==> config.mk <==
export PLATFORM = asap7
export DESIGN_NAME = check_ram_search_ctrl_flat
export DESIGN_NICKNAME = d
export VERILOG_FILES = /design/src/rtl/check_ram_search_ctrl_if.sv /design/src/rtl/check_ram_search_ctrl.sv /design/src/flat_wrapper.sv
export SDC_FILE = /design/constraint.sdc
export NUM_CORES = 1
export LEC_CHECK = 0
export BUFFER_PORTS_ARGS = -buffer_cell BUFx4_ASAP7_75t_R
export CORE_ASPECT_RATIO = 0.8
export CORE_MARGIN = 1
export CORE_UTILIZATION = 44
export CORNER = TC
export DETAILED_ROUTE_END_ITERATION = 6
export HOLD_SLACK_MARGIN = 8.0
export PLACE_DENSITY_LB_ADDON = 0.15
export SLEW_MARGIN = 5
export SYNTH_ARGS = -nofsm -noshare
export SYNTH_HDL_FRONTEND = slang
export SYNTH_SLANG_ARGS = --single-unit
==> constraint.sdc <==
# times in ps, capacitances in fF
create_clock -name clk_i -period 320 [get_ports clk_i]
set_input_delay 64 -clock clk_i [delete_from_list [all_inputs] [get_ports clk_i]]
set_output_delay 64 -clock clk_i [all_outputs]
set_load 1 [all_outputs]
==> src/rtl/check_ram_search_ctrl_if.sv <==
// Lookup/config/response channels between a TLB miss handler and the
// check RAM search controller.
//   req_*  : one translation lookup (valid/ready, address, access type)
//   cfg_*  : configuration write into the check RAM (valid/ready, addr, data)
//   resp_* : single hit/miss response (valid/ready plus latched hit info)
// The master modport is the requester side, slave is the controller side.
interface check_ram_search_ctrl_if #(
    parameter int ADDR_WIDTH     = 32,
    parameter int RAM_DATA_WIDTH = 32,
    parameter int RAM_AW         = 10
);
    logic                      req_valid_i;
    logic                      req_ready_o;
    logic [ADDR_WIDTH-1:0]     req_addr_i;
    logic                      req_rw_i;

    logic                      cfg_valid_i;
    logic                      cfg_ready_o;
    logic [RAM_AW-1:0]         cfg_addr_i;
    logic [RAM_DATA_WIDTH-1:0] cfg_wdata_i;

    logic                      resp_valid_o;
    logic                      resp_ready_i;
    logic                      resp_hit_o;
    logic [RAM_AW-1:0]         resp_hit_addr_o;
    logic                      resp_master_o;
    logic                      resp_multi_o;
    logic                      resp_prot_o;

    modport master (
        output req_valid_i, req_addr_i, req_rw_i,
        input  req_ready_o,
        output cfg_valid_i, cfg_addr_i, cfg_wdata_i,
        input  cfg_ready_o,
        input  resp_valid_o, resp_hit_o, resp_hit_addr_o,
               resp_master_o, resp_multi_o, resp_prot_o,
        output resp_ready_i
    );

    modport slave (
        input  req_valid_i, req_addr_i, req_rw_i,
        output req_ready_o,
        input  cfg_valid_i, cfg_addr_i, cfg_wdata_i,
        output cfg_ready_o,
        output resp_valid_o, resp_hit_o, resp_hit_addr_o,
               resp_master_o, resp_multi_o, resp_prot_o,
        input  resp_ready_i
    );
endinterface

==> src/rtl/check_ram_search_ctrl.sv <==
// Search sequencer for one dual-port check RAM slice of the L2 TLB.
// Accepts one lookup at a time, sweeps every offset of the addressed set on
// both RAM ports (port 0 = {0,set,off}, port 1 = {1,set,off}), watches the
// RAM hit result one cycle later and returns one hit/miss response.
// Config writes go to the RAM through port 0, only while idle.
// Ports:
//   clk_i, rst_i          clock, synchronous active-high reset
//   bus (slave)           req_* / cfg_* / resp_* channels
//   in_addr_o, rw_type_o  latched lookup address / access type to the RAM
//   ram_we_o, port0_addr_o, port1_addr_o, ram_wdata_o   RAM control
//   output_valid_o        RAM read data of the previous issue is valid
//   offset_addr_d_o       offset issued in the previous cycle
//   output_sent_o         response handshake pulse (releases RAM hit state)
//   hit_i, hit_addr_i, master_i, multi_hit_i, prot_i    RAM hit result
module check_ram_search_ctrl #(
    parameter int ADDR_WIDTH     = 32,
    parameter int RAM_DATA_WIDTH = 32,
    parameter int PAGE_SIZE      = 4096,
    parameter int SET_WIDTH      = 5,
    parameter int OFFSET_WIDTH   = 4
) (
    input  logic                                 clk_i,
    input  logic                                 rst_i,
    check_ram_search_ctrl_if.slave               bus,
    output logic [ADDR_WIDTH-1:0]                in_addr_o,
    output logic                                 rw_type_o,
    output logic                                 ram_we_o,
    output logic [SET_WIDTH+OFFSET_WIDTH:0]      port0_addr_o,
    output logic [SET_WIDTH+OFFSET_WIDTH:0]      port1_addr_o,
    output logic [RAM_DATA_WIDTH-1:0]            ram_wdata_o,
    output logic                                 output_valid_o,
    output logic [OFFSET_WIDTH-1:0]              offset_addr_d_o,
    output logic                                 output_sent_o,
    input  logic                                 hit_i,
    input  logic [SET_WIDTH+OFFSET_WIDTH:0]      hit_addr_i,
    input  logic                                 master_i,
    input  logic                                 multi_hit_i,
    input  logic                                 prot_i
);
    localparam int IGNORE_LSB = $clog2(PAGE_SIZE);
    localparam int RAM_AW     = SET_WIDTH + OFFSET_WIDTH + 1;

    typedef enum logic [1:0] {S_IDLE, S_SEARCH, S_DRAIN, S_RESP} state_t;

    state_t                  state_q;
    logic [OFFSET_WIDTH-1:0] off_q;
    logic                    issue_q;     // drives output_valid_o
    logic [OFFSET_WIDTH-1:0] off_d_q;
    logic                    resp_hit_q;
    logic [RAM_AW-1:0]       resp_addr_q;
    logic                    resp_master_q;
    logic                    resp_multi_q;
    logic                    resp_prot_q;

    logic [SET_WIDTH-1:0]    set_idx;
    logic                    is_idle;
    logic                    searching;
    logic                    hit_now;
    logic                    accept;

    assign set_idx   = in_addr_o[IGNORE_LSB +: SET_WIDTH];
    assign is_idle   = (state_q == S_IDLE);
    assign searching = (state_q == S_SEARCH);
    // hit_i is only meaningful for a cycle that carries valid read data
    assign hit_now   = issue_q & hit_i;

    // Config writes win over a lookup presented in the same idle cycle.
    assign bus.cfg_ready_o = is_idle;
    assign bus.req_ready_o = is_idle & ~bus.cfg_valid_i;
    assign ram_we_o        = is_idle & bus.cfg_valid_i;
    assign accept          = bus.req_valid_i & bus.req_ready_o;

    // Addresses are only driven while writing or sweeping; otherwise zero.
    assign port0_addr_o = ram_we_o  ? bus.cfg_addr_i :
                          searching ? {1'b0, set_idx, off_q} : '0;
    assign port1_addr_o = searching ? {1'b1, set_idx, off_q} : '0;
    assign ram_wdata_o  = ram_we_o  ? bus.cfg_wdata_i : '0;

    assign output_valid_o  = issue_q;
    assign offset_addr_d_o = off_d_q;

    assign bus.resp_valid_o    = (state_q == S_RESP);
    assign bus.resp_hit_o      = resp_hit_q;
    assign bus.resp_hit_addr_o = resp_addr_q;
    assign bus.resp_master_o   = resp_master_q;
    assign bus.resp_multi_o    = resp_multi_q;
    assign bus.resp_prot_o     = resp_prot_q;
    assign output_sent_o       = bus.resp_valid_o & bus.resp_ready_i;

    always_ff @(posedge clk_i) begin
        if (rst_i) begin
            state_q       <= S_IDLE;
            off_q         <= '0;
            issue_q       <= 1'b0;
            off_d_q       <= '0;
            in_addr_o     <= '0;
            rw_type_o     <= 1'b0;
            resp_hit_q    <= 1'b0;
            resp_addr_q   <= '0;
            resp_master_q <= 1'b0;
            resp_multi_q  <= 1'b0;
            resp_prot_q   <= 1'b0;
        end else begin
            case (state_q)
                S_IDLE: begin
                    issue_q <= 1'b0;
                    if (accept) begin
                        in_addr_o <= bus.req_addr_i;
                        rw_type_o <= bus.req_rw_i;
                        off_q     <= '0;
                        state_q   <= S_SEARCH;
                    end
                end
                S_SEARCH: begin
                    off_d_q <= off_q;
                    if (hit_now) begin
                        // The offset on the ports this cycle is thrown away.
                        issue_q       <= 1'b0;
                        resp_hit_q    <= 1'b1;
                        resp_addr_q   <= hit_addr_i;
                        resp_master_q <= master_i;
                        resp_multi_q  <= multi_hit_i;
                        resp_prot_q   <= prot_i;
                        state_q       <= S_RESP;
                    end else begin
                        issue_q <= 1'b1;
                        // Hold at the last offset; the sweep never wraps.
                        if (off_q == '1) state_q <= S_DRAIN;
                        else             off_q   <= off_q + 1'b1;
                    end
                end
                S_DRAIN: begin
                    // Last offset's data is on hit_i now; decide and respond.
                    issue_q       <= 1'b0;
                    resp_hit_q    <= hit_now;
                    resp_addr_q   <= hit_now ? hit_addr_i : '0;
                    resp_master_q <= hit_now & master_i;
                    resp_multi_q  <= hit_now & multi_hit_i;
                    resp_prot_q   <= hit_now & prot_i;
                    state_q       <= S_RESP;
                end
                S_RESP: begin
                    issue_q <= 1'b0;
                    if (bus.resp_ready_i) begin
                        resp_hit_q    <= 1'b0;
                        resp_addr_q   <= '0;
                        resp_master_q <= 1'b0;
                        resp_multi_q  <= 1'b0;
                        resp_prot_q   <= 1'b0;
                        state_q       <= S_IDLE;
                    end
                end
                default: state_q <= S_IDLE;
            endcase
        end
    end
endmodule

==> src/flat_wrapper.sv <==
// flat-port wrapper written by rule: the top's interface ports become plain ports
module check_ram_search_ctrl_flat 
#(
    parameter int ADDR_WIDTH     = 32,
    parameter int RAM_DATA_WIDTH = 32,
    parameter int PAGE_SIZE      = 4096,
    parameter int SET_WIDTH      = 5,
    parameter int OFFSET_WIDTH   = 4
)
  (clk_i, rst_i, in_addr_o, rw_type_o, ram_we_o, port0_addr_o, port1_addr_o, ram_wdata_o, output_valid_o, offset_addr_d_o, output_sent_o, hit_i, hit_addr_i, master_i, multi_hit_i, prot_i, bus_req_valid_i, bus_req_addr_i, bus_req_rw_i, bus_req_ready_o, bus_cfg_valid_i, bus_cfg_addr_i, bus_cfg_wdata_i, bus_cfg_ready_o, bus_resp_valid_o, bus_resp_hit_o, bus_resp_hit_addr_o, bus_resp_master_o, bus_resp_multi_o, bus_resp_prot_o, bus_resp_ready_i);
  check_ram_search_ctrl_if #(.ADDR_WIDTH(ADDR_WIDTH), .RAM_DATA_WIDTH(RAM_DATA_WIDTH), .RAM_AW((10))) bus_i ();
  input  logic clk_i;
  input  logic rst_i;
  output logic [ADDR_WIDTH-1:0] in_addr_o;
  output logic rw_type_o;
  output logic ram_we_o;
  output logic [SET_WIDTH+OFFSET_WIDTH:0] port0_addr_o;
  output logic [SET_WIDTH+OFFSET_WIDTH:0] port1_addr_o;
  output logic [RAM_DATA_WIDTH-1:0] ram_wdata_o;
  output logic output_valid_o;
  output logic [OFFSET_WIDTH-1:0] offset_addr_d_o;
  output logic output_sent_o;
  input  logic hit_i;
  input  logic [SET_WIDTH+OFFSET_WIDTH:0] hit_addr_i;
  input  logic master_i;
  input  logic multi_hit_i;
  input  logic prot_i;
  input wire logic [$bits(bus_i.req_valid_i)-1:0] bus_req_valid_i;
  input wire logic [$bits(bus_i.req_addr_i)-1:0] bus_req_addr_i;
  input wire logic [$bits(bus_i.req_rw_i)-1:0] bus_req_rw_i;
  output wire logic [$bits(bus_i.req_ready_o)-1:0] bus_req_ready_o;
  input wire logic [$bits(bus_i.cfg_valid_i)-1:0] bus_cfg_valid_i;
  input wire logic [$bits(bus_i.cfg_addr_i)-1:0] bus_cfg_addr_i;
  input wire logic [$bits(bus_i.cfg_wdata_i)-1:0] bus_cfg_wdata_i;
  output wire logic [$bits(bus_i.cfg_ready_o)-1:0] bus_cfg_ready_o;
  output wire logic [$bits(bus_i.resp_valid_o)-1:0] bus_resp_valid_o;
  output wire logic [$bits(bus_i.resp_hit_o)-1:0] bus_resp_hit_o;
  output wire logic [$bits(bus_i.resp_hit_addr_o)-1:0] bus_resp_hit_addr_o;
  output wire logic [$bits(bus_i.resp_master_o)-1:0] bus_resp_master_o;
  output wire logic [$bits(bus_i.resp_multi_o)-1:0] bus_resp_multi_o;
  output wire logic [$bits(bus_i.resp_prot_o)-1:0] bus_resp_prot_o;
  input wire logic [$bits(bus_i.resp_ready_i)-1:0] bus_resp_ready_i;
  assign bus_i.req_valid_i = bus_req_valid_i;
  assign bus_i.req_addr_i = bus_req_addr_i;
  assign bus_i.req_rw_i = bus_req_rw_i;
  assign bus_req_ready_o = bus_i.req_ready_o;
  assign bus_i.cfg_valid_i = bus_cfg_valid_i;
  assign bus_i.cfg_addr_i = bus_cfg_addr_i;
  assign bus_i.cfg_wdata_i = bus_cfg_wdata_i;
  assign bus_cfg_ready_o = bus_i.cfg_ready_o;
  assign bus_resp_valid_o = bus_i.resp_valid_o;
  assign bus_resp_hit_o = bus_i.resp_hit_o;
  assign bus_resp_hit_addr_o = bus_i.resp_hit_addr_o;
  assign bus_resp_master_o = bus_i.resp_master_o;
  assign bus_resp_multi_o = bus_i.resp_multi_o;
  assign bus_resp_prot_o = bus_i.resp_prot_o;
  assign bus_i.resp_ready_i = bus_resp_ready_i;
  check_ram_search_ctrl #(.ADDR_WIDTH(ADDR_WIDTH), .RAM_DATA_WIDTH(RAM_DATA_WIDTH), .PAGE_SIZE(PAGE_SIZE), .SET_WIDTH(SET_WIDTH), .OFFSET_WIDTH(OFFSET_WIDTH)) u_core (.clk_i(clk_i), .rst_i(rst_i), .bus(bus_i), .in_addr_o(in_addr_o), .rw_type_o(rw_type_o), .ram_we_o(ram_we_o), .port0_addr_o(port0_addr_o), .port1_addr_o(port1_addr_o), .ram_wdata_o(ram_wdata_o), .output_valid_o(output_valid_o), .offset_addr_d_o(offset_addr_d_o), .output_sent_o(output_sent_o), .hit_i(hit_i), .hit_addr_i(hit_addr_i), .master_i(master_i), .multi_hit_i(multi_hit_i), .prot_i(prot_i));
endmodule
Word level (Yosys, flattened, before mapping)
Cells that the tools add are included.
{"block": "word_totals", "ff_bits": 58, "inputBits": 94, "output_inout_bits": 109, "wordCells": 67}
{"block": "op_classes", "addsub": 1, "n_eq_ne": 10, "muxes": 28, "bitwise": 9, "reduce_logical": 8}
{"op": "two-way mux 10 bit", "n": 5}
{"op": "two-way mux 32 bit", "n": 1}
{"op": "case mux 10 bit (3 select lines)", "n": 1}
{"op": "two-way mux 4 bit", "n": 3}
{"op": "case mux 1 bit (3 select lines)", "n": 4}
{"op": "!= test 2 bit (second input constant)", "n": 5}
{"op": "two-way mux 9 bit", "n": 1}
{"op": "AND 1 bit", "n": 8}
{"op": "two-way mux 2 bit", "n": 4}
{"op": "case mux 2 bit (4 select lines)", "n": 1}
{"op": "case mux 4 bit (2 select lines)", "n": 1}
{"op": "two-way mux 1 bit", "n": 6}
{"op": "AND reduction 3 bit", "n": 2}
{"op": "adder 4 x 1 -> 4 bit (second input constant)", "n": 1}
{"op": "== test 2 bit (second input constant)", "n": 2}
{"op": "== test 4 bit (second input constant)", "n": 1}
{"op": "AND reduction 4 bit", "n": 1}
{"op": "!= test 3 bit (second input constant)", "n": 1}
{"op": "nonzero test 3 bit", "n": 1}
{"op": "OR reduction 3 bit", "n": 1}
{"op": "== test 2 x 1 -> 1 bit (second input constant)", "n": 1}
{"op": "zero test 2 bit", "n": 1}
{"op": "case mux 1 bit (2 select lines)", "n": 1}
{"op": "AND reduction 2 bit", "n": 1}
{"op": "2 further kinds", "n": 2}

Logic depth before layout (Yosys ltp)
Gate-level depths: netlist (run 1).
{"block": "depth", "ltp_word": 5, "mapped_depth": 7}

Worst setup path before layout (run 1)
OpenSTA, ideal clock, no wires.
{"block": "synth_path", "path_type": "reg2out", "startpoint": "register u_core.state_q[1]", "endpoint": "output ram_wdata_o[12]", "t_arrival_ps": 199.8, "t_required_ps": 256.0, "path_slack_ps": 56.2, "stages_incl_launch_ff": 6, "cell_sequence": "DFFHQNx1 BUFx6f BUFx3 AND3x1 BUFx2 AND2x2"}
{"block": "synth_between", "elab_chain_cells": 3}
{"item": "start: declaration", "line_no": "check_ram_search_ctrl.sv:45", "rtl": "state_t state_q;"}
{"item": "start signal: assignment", "line_no": "check_ram_search_ctrl.sv:92", "rtl": "state_q <= S_IDLE;"}
{"item": "start signal: assignment", "line_no": "check_ram_search_ctrl.sv:111", "rtl": "state_q <= S_SEARCH;"}
{"item": "start signal: assignment", "line_no": "check_ram_search_ctrl.sv:124", "rtl": "state_q <= S_RESP;"}
{"item": "zero test 2 bit", "line_no": "check_ram_search_ctrl.sv:62", "rtl": "assign is_idle = (state_q == S_IDLE);"}
{"item": "AND 1 bit", "line_no": "check_ram_search_ctrl.sv:70", "rtl": "assign ram_we_o = is_idle & bus.cfg_valid_i;"}
{"item": "via ram_we_o", "line_no": "flat_wrapper.sv:16", "rtl": "output logic ram_we_o;"}
{"item": "two-way mux 32 bit", "line_no": "check_ram_search_ctrl.sv:77", "rtl": "assign ram_wdata_o = ram_we_o ? bus.cfg_wdata_i : '0;"}
{"item": "end: declaration", "line_no": "flat_wrapper.sv:19", "rtl": "output logic [RAM_DATA_WIDTH-1:0] ram_wdata_o;"}
The timed path passes the listed nets, and every way through them passes these cells.

Final worst setup path (run 1)
{"block": "layout_path", "startpoint": "register u_core.state_q[1]", "endpoint": "output port0_addr_o[5]"}
{"block": "layout_between", "elab_chain_cells": 3, "elab_cells_between_ends": 5, "cone_classes": "1 x eq/ne; 2 x mux; 1 x bitwise; 1 x reduce/logical"}
{"item": "== test 2 x 1 -> 1 bit or zero test 2 bit (tied branches)", "line_no": "check_ram_search_ctrl.sv:63, check_ram_search_ctrl.sv:62"}
{"item": "two-way mux 9 bit or AND 1 bit (tied branches)", "line_no": "check_ram_search_ctrl.sv:75, check_ram_search_ctrl.sv:70"}
{"item": "two-way mux 10 bit *", "line_no": "check_ram_search_ctrl.sv:74", "rtl": "assign port0_addr_o = ram_we_o ? bus.cfg_addr_i :"}
{"item": "end: declaration", "line_no": "flat_wrapper.sv:17", "rtl": "output logic [SET_WIDTH+OFFSET_WIDTH:0] port0_addr_o;"}
Mark *: on every way between the ends. The rest lies on a longest branch, timed or not.

==> results of run 1 <==
-- stage by stage --
step                setup slack [ps]  cell area (sq um)  total power, uW  setup TNS [ps]
finish                          8.41               63.2              591               0
global route                   -1.77               63.2              610           -8.25
CTS                             2.62               62.5              587               0
detailed placement              43.6               60.9              445               0
global placement                49.2               60.9              444               0
floorplan                       56.2               39.6              355               0
-- registers in the layout, indices dropped and copies added (netlist names) --
name / flops
u_core.bus.resp_prot_o: 1
u_core.rw_type_o: 1
u_core.bus.resp_master_o: 1
u_core.output_valid_o: 1
u_core.bus.resp_hit_addr_o: 10
u_core.in_addr_o: 32
u_core.offset_addr_d_o: 4
u_core.state_q: 2
u_core.bus.resp_hit_o: 1
u_core.off_q: 4
u_core.bus.resp_multi_o: 1
-- layout make-up --
cell class                      count  area (sq um)  share of cell area [%]
Sequential cell                    58          16.9                    26.8
Inverter                           64          2.83                    4.48
Tap cell                           62          1.81                    2.86
Clock buffer                       13          1.34                    2.12
Timing Repair Buffer              219          22.4                    35.4
Clock inverter                      1        0.0729                   0.115
Multi-Input combinational cell    175          17.8                    28.2
-- power by group through the flow --
| stage | clock [uW] | sequential, uW | combinational [uW] |
|---|---|---|---|
| 2_1_floorplan | 0 | 251 | 104 |
| 3_3_place_gp | 0 | 252 | 191 |
| 3_5_place_dp | 0 | 253 | 192 |
| 4_1_cts | 148 | 242 | 196 |
| 5_1_grt | 155 | 243 | 211 |
| 6_report | 146 | 242 | 202 |
-- cell usage in the layout, fill, tap and decap left out --
cell / Yosys / layout
OR2x2: 34 / 34
BUFx10: 0 / 4
OR4x1: 2 / 2
AND4x1: 2 / 2
BUFx4f: 0 / 3
OAI21x1: 2 / 2
AND3x1: 10 / 8
DFFHQNx1: 58 / 58
AO22x2: 10 / 10
AND3x2: 0 / 2
AOI211x1: 1 / 1
NAND2x1: 2 / 1
BUFx4: 0 / 200
AND2x2: 41 / 41
AO22x1: 3 / 3
BUFx3: 2 / 13
BUFx2: 13 / 10
AO21x1: 18 / 18
INVx2: 2 / 2
NOR2x1: 3 / 3
BUFx6f: 5 / 2
OR3x1: 2 / 2
INVx3: 0 / 1
AO211x2: 1 / 1
XOR2x2: 1 / 1
AOI221x1: 1 / 1
NAND2x2: 1 / 2
INVx1: 62 / 62
OA211x2: 37 / 37
OA21x2: 4 / 4
-- worst min path at each step --
stage / slack (ps) / from / cells after the start / end
after CTS: 16 / rst_i / 2 / u_core.state_q[1]$_SDFFE_PP0P_
after global routing: 13 / rst_i / 2 / u_core.state_q[1]$_SDFFE_PP0P_
final: 18 / rst_i / 2 / u_core.state_q[1]$_SDFFE_PP0P_
after floorplan: 60 / rst_i / 1 / u_core.state_q[1]$_SDFFE_PP0P_
after global placement: 63 / u_core.bus.resp_hit_addr_o[9]$_SDFFE_PP0P_ / 2 / u_core.bus.resp_hit_addr_o[9]$_SDFFE_PP0P_
after detailed placement: 64 / u_core.bus.resp_master_o$_SDFFE_PP0P_ / 2 / u_core.bus.resp_master_o$_SDFFE_PP0P_
-- routing by layer --
layer / track usage, % / wire length [um]
M7: 0 / 0
M6: 0 / 0
M5: 6.05 / 109
M4: 5.90 / 123
M3: 18.2 / 486
M2: 19.3 / 363
-- timing repair --
action | 4_1_cts | 5_1_grt
endpoints found under the setup margin | 45 | 43
resized for setup | 1 | 10
pin swaps | 0 | 1
gates cloned | 0 | 1
setup buffers | 2 | 4
-- cell families (layout without fill, tap and decap cells) --
family | Yosys count | in the layout | synth area share (%)
flip-flops | 58 | 58 | 42.7
XOR/XNOR | 1 | 1 | 0.405
buffers and inverters | 85 | 297 | 12.5
AND/OR/NAND/NOR | 97 | 97 | 21.7
AO/OA/AOI/OAI | 77 | 77 | 22.7
-- Yosys cell counts --
library cell | n | area, sq um
AND2x2 | 41 | 3.59
AND3x1 | 10 | 0.875
AND4x1 | 2 | 0.204
AO211x2 | 1 | 0.233
AO21x1 | 18 | 1.57
AO22x1 | 3 | 0.394
AO22x2 | 10 | 1.46
AOI211x1 | 1 | 0.175
AOI221x1 | 1 | 0.204
BUFx12f | 1 | 0.262
BUFx2 | 13 | 0.948
BUFx3 | 2 | 0.175
BUFx6f | 5 | 0.729
DFFHQNx1 | 58 | 16.9
INVx1 | 62 | 2.71
INVx2 | 2 | 0.117
NAND2x1 | 2 | 0.175
NAND2x2 | 1 | 0.146
NOR2x1 | 3 | 0.262
OA211x2 | 37 | 4.32
OA21x2 | 4 | 0.408
OAI21x1 | 2 | 0.233
OR2x2 | 34 | 2.97
OR3x1 | 2 | 0.175
OR4x1 | 2 | 0.204
XOR2x2 | 1 | 0.160
-- worst register-to-register path: stages (launching register included) --
cell and delay, ps:
DFFHQNx1 64, BUFx3 29, BUFx3 23, XOR2x2 34, AND4x1 66, AO22x1 43
==> results.cfg, run 1 <==
[clock_network]
holdBufCountCts = 0
clk_pin_slew_ps = 29
cts_made_buffers = 9
cts-root-buf = BUFx2
htreeDepth = 3
cts_sinks = 58
cts_tree = done
clk_latency_ps = 60
clockBufferDepth = 2

[power_and_ir_drop]
power_frac_clock_pct = 24.7
power.switching_uw = 155
swShare_pct = 26.3
p_per_area_nw_per_um2 = 9340
seqPwrFrac_pct = 41.0
power.leakage_uw = 0.0717
power.internal_uw = 435
combPwrFrac_pct = 34.3
irDropWorstVdd_uv = 4100

[critical_path]
start_kind = flop
worstSetupPathType = flop to primary output
cp_max_fo = 8
crit_slowest_cell = DFFHQNx1
crit_family = buffers and inverters
crit_required_ps = 256
cpMostUsedCell = BUFx3
timing.rr.end = u_core.bus.resp_multi_o$_SDFFE_PP0P_
arrival_ps = 248
worst_r2r_path_depth = 5
timing.rr.start = u_core.state_q[0]$_SDFFE_PP0P_
endpoint = port0_addr_o[5]
crit_chain = BUFx3 -> BUFx3 -> AND3x1 -> AO21x1 -> BUFx4
crit_cells = 5
critPathBufInv = 3
r2r_slack_ps = 48
critPathMaxStageDelay_ps = 59
startpoint = u_core.state_q[1]$_SDFFE_PP0P_
endpoint_kind = primary output

[yosys]
synth.distinct_cells = 26
yosys_warnings = 1
netlist_area_sq_um = 39.6
ys_seq_elements = 58
synth_seq_area_share_pct = 42.7
syn_avg_cell_area_sq_um = 0.125
synth_cells = 318
syn_nets = 412

[floorplanning]
core_sq_um = 88.1
num_io_pins = 203
core.rowCount = 31
die-area_sq_um = 132
start_util_pct = 44.9
die_x_um = 12.6
chipHeight_um = 10.5

[final_layout]
fillers = 482
syn2layout_area_growth_pct = 59.6
insertedDiodeCount = 0
drive_above_1_share_pct = 69.2
fin_nets = 621
fin_cells = 592
final_util_pct = 71.7

[timing]
report.final.slew_viol_count = 0
setup_violations = 0
tightest_slew_ps = 90.1
hold_viol = 0
skew_ps = 4.85
rsz0062_at_grt = yes
slew_headroom_pct = 71.8
fin_crit_sh_pct = 97.4
whs_ps = 18.4
min_period_ps = 312
fmax_mhz = 3210

[route]
wirelength_um = 1080
dr.pass1.iters = 4
wl_per_cell_um = 1.83
routed_via_density = 6.08
vias = 3601
ant_nets = 0
drt_iter0_markers = 87
drc_errors = 0

[worst_hold_path]
hold_class = primary input to flop

[placed_design]
dpl.hpwl_um = 862
io_buffers = 202
place.gp.congestion = 0.535
dp.cells = 571

[global_route]
grt_pass1_wl_um = 1700
grt_max_degree = 44
grt_pass1_vias = 3529
grt-ovfl-total = 0
groute.usage.overall_pct = 9.97

[status]
status = completed

[job]
maxCapViolCount = 0
Note: power is estimated with default switching activity, not from simulation.
==> run 2, diff against run 1 <==
--- a/config.mk
+++ b/config.mk
@@ -6,7 +6,6 @@
 export NUM_CORES = 1
 export LEC_CHECK = 0
 export BUFFER_PORTS_ARGS = -buffer_cell BUFx4_ASAP7_75t_R
-export CORE_ASPECT_RATIO = 0.8
 export CORE_MARGIN = 1
 export CORE_UTILIZATION = 44
 export CORNER = TC
==> run 2 against run 1 <==
Net effect:
- total power is 1.3% lower
- flip-flop and latch count stayed put
- largest power group unchanged
- non-clock buffer count is 1 lower
- critical path type unchanged
==> results.cfg, run 2 (synthesis results as in run 1) <==
[status]
status = completed

[floorplanning]
num_io_pins = 203
core.rowCount = 34
die-area_sq_um = 132
die_x_um = 11.5
start_util_pct = 45.7
core_sq_um = 86.8
chipHeight_um = 11.5

[timing]
layout_setup_ws_ps = 8.55
slew_headroom_pct = 71.3
fin_setup_tns_ps = 0
fin_crit_sh_pct = 97.3
report.final.slew_viol_count = 0
setup_violations = 0
hold_viol = 0
tightest_slew_ps = 91.7
min_period_ps = 311
fmax_mhz = 3210
skew_ps = 4.61

[placed_design]
dp.cells = 576
pre_cts_ws_ps = 43.6
place.gp.congestion = 0.543
io_buffers = 202
dpl.hpwl_um = 862

[route]
ant_nets = 0
drc_errors = 0
vias = 3610
drt_iter0_markers = 78
dr.pass1.iters = 2
wirelength_um = 1090
wl_per_cell_um = 1.82
routed_via_density = 6.04

[power_and_ir_drop]
power.leakage_uw = 0.0715
irDropWorstVdd_uv = 3100
p_per_area_nw_per_um2 = 9210
fin_total_pwr_uw = 583

[final_layout]
largest_register_ffs = 32
syn2layout_area_growth_pct = 59.7
final_cell_mix = BUFx4, INVx1, DFFHQNx1
final_util_pct = 72.9
top_register = u_core.in_addr_o
multiInputGateArea_sq_um = 17.8
regArea_sq_um = 16.9
fin_cells = 598
fin_nets = 620
drive_above_1_share_pct = 69.1
fillers = 485
insertedDiodeCount = 0
final_common_cell = BUFx4

[global_route]
grt_pass1_vias = 3635
grt_max_degree = 44
grt_pass1_wl_um = 1690
groute.usage.overall_pct = 9.78
grt-ovfl-total = 0

[worst_hold_path]
hold_class = primary input to flop

[clock_network]
clk_pin_slew_ps = 29
clk_latency_ps = 59
cts_tree = done
cts_made_buffers = 9
cts-root-buf = BUFx2
holdBufCountCts = 0
clockBufferDepth = 2
htreeDepth = 3
cts_sinks = 58

[critical_path]
crit_chain = INVx2 -> BUFx6f -> AND3x1 -> AO21x1 -> BUFx4
cp_max_fo = 5
critPathMaxStageDelay_ps = 66
start_kind = flop
arrival_ps = 247
endpoint_kind = primary output
critPathBufInv = 3
worstSetupPathType = flop to primary output
crit_family = buffers and inverters
crit_slowest_cell = DFFHQNx1
crit_required_ps = 256

[job]
maxCapViolCount = 0
[run 2: cell count changes in the layout (fill, tap and decap cells not counted)]
cell / previous run / this run
BUFx6f: 2 / 4
BUFx3: 13 / 11
AND3x2: 2 / 1
AND3x1: 8 / 9
BUFx10: 4 / 2
BUFx4: 200 / 202
[run 2: power by group]
part           total [uW]  leakage [uW]  internal, uW  switching (uW)
clock                 138       0.00148          62.2            75.6
sequential            243        0.0129           236            6.18
combinational         202        0.0572           128            74.4
[run 2: metrics by stage]
stage          hold WS [ps]  instance area (sq um)
6_report               20.6                   63.3
5_1_grt                15.6                   63.3
4_1_cts                17.2                   62.7
3_5_place_dp           63.1                   61.0
3_3_place_gp           63.0                   61.0
2_1_floorplan          59.7                   39.6
[run 2: area by class of cell]
class / count / share of cell area [%]
inverters: 64 / 4.47
flip-flops and latches: 58 / 26.7
multi-input cells: 175 / 28.2
clock inverters: 1 / 0.115
repair buffers: 218 / 35.3
clock buffers: 14 / 2.03
well taps: 68 / 3.13
[run 2: path summary, 6_finish.rpt]
| check | from | end | slack [ps] | cells past startpoint |
|---|---|---|---|---|
| setup reg to reg | u_core.state_q[0]$_SDFFE_PP0P_ | u_core.in_addr_o[9]$_SDFFE_PP0P_ | 50 | 7 |
| hold reg to reg | u_core.bus.resp_hit_addr_o[8]$_SDFFE_PP0P_ | u_core.bus.resp_hit_addr_o[8]$_SDFFE_PP0P_ | 62 | 2 |
| setup / recovery | u_core.state_q[0]$_SDFFE_PP0P_ | port0_addr_o[7] | 9 | 5 |
| hold / removal | rst_i | u_core.off_q[2]$_SDFFE_PP0P_ | 21 | 2 |
[run 2: per-layer routing]
layer	wire, um	share of wire, %	GRT usage, %
M7	0	0	0
M2	359	33	18.7
M4	128	12	5.89
M6	0	0	0
M5	124	11	6.84
M3	473	44	17.4
[run 2: what timing repair did]
item                                   in CTS  in global routing
setup buffers                               3                  3
cloned                                      0                  1
gates resized for setup                     1                  5
pin swaps                                   0                  1
setup endpoints to repair                  45                 41
endpoints found under the hold margin       0                  0
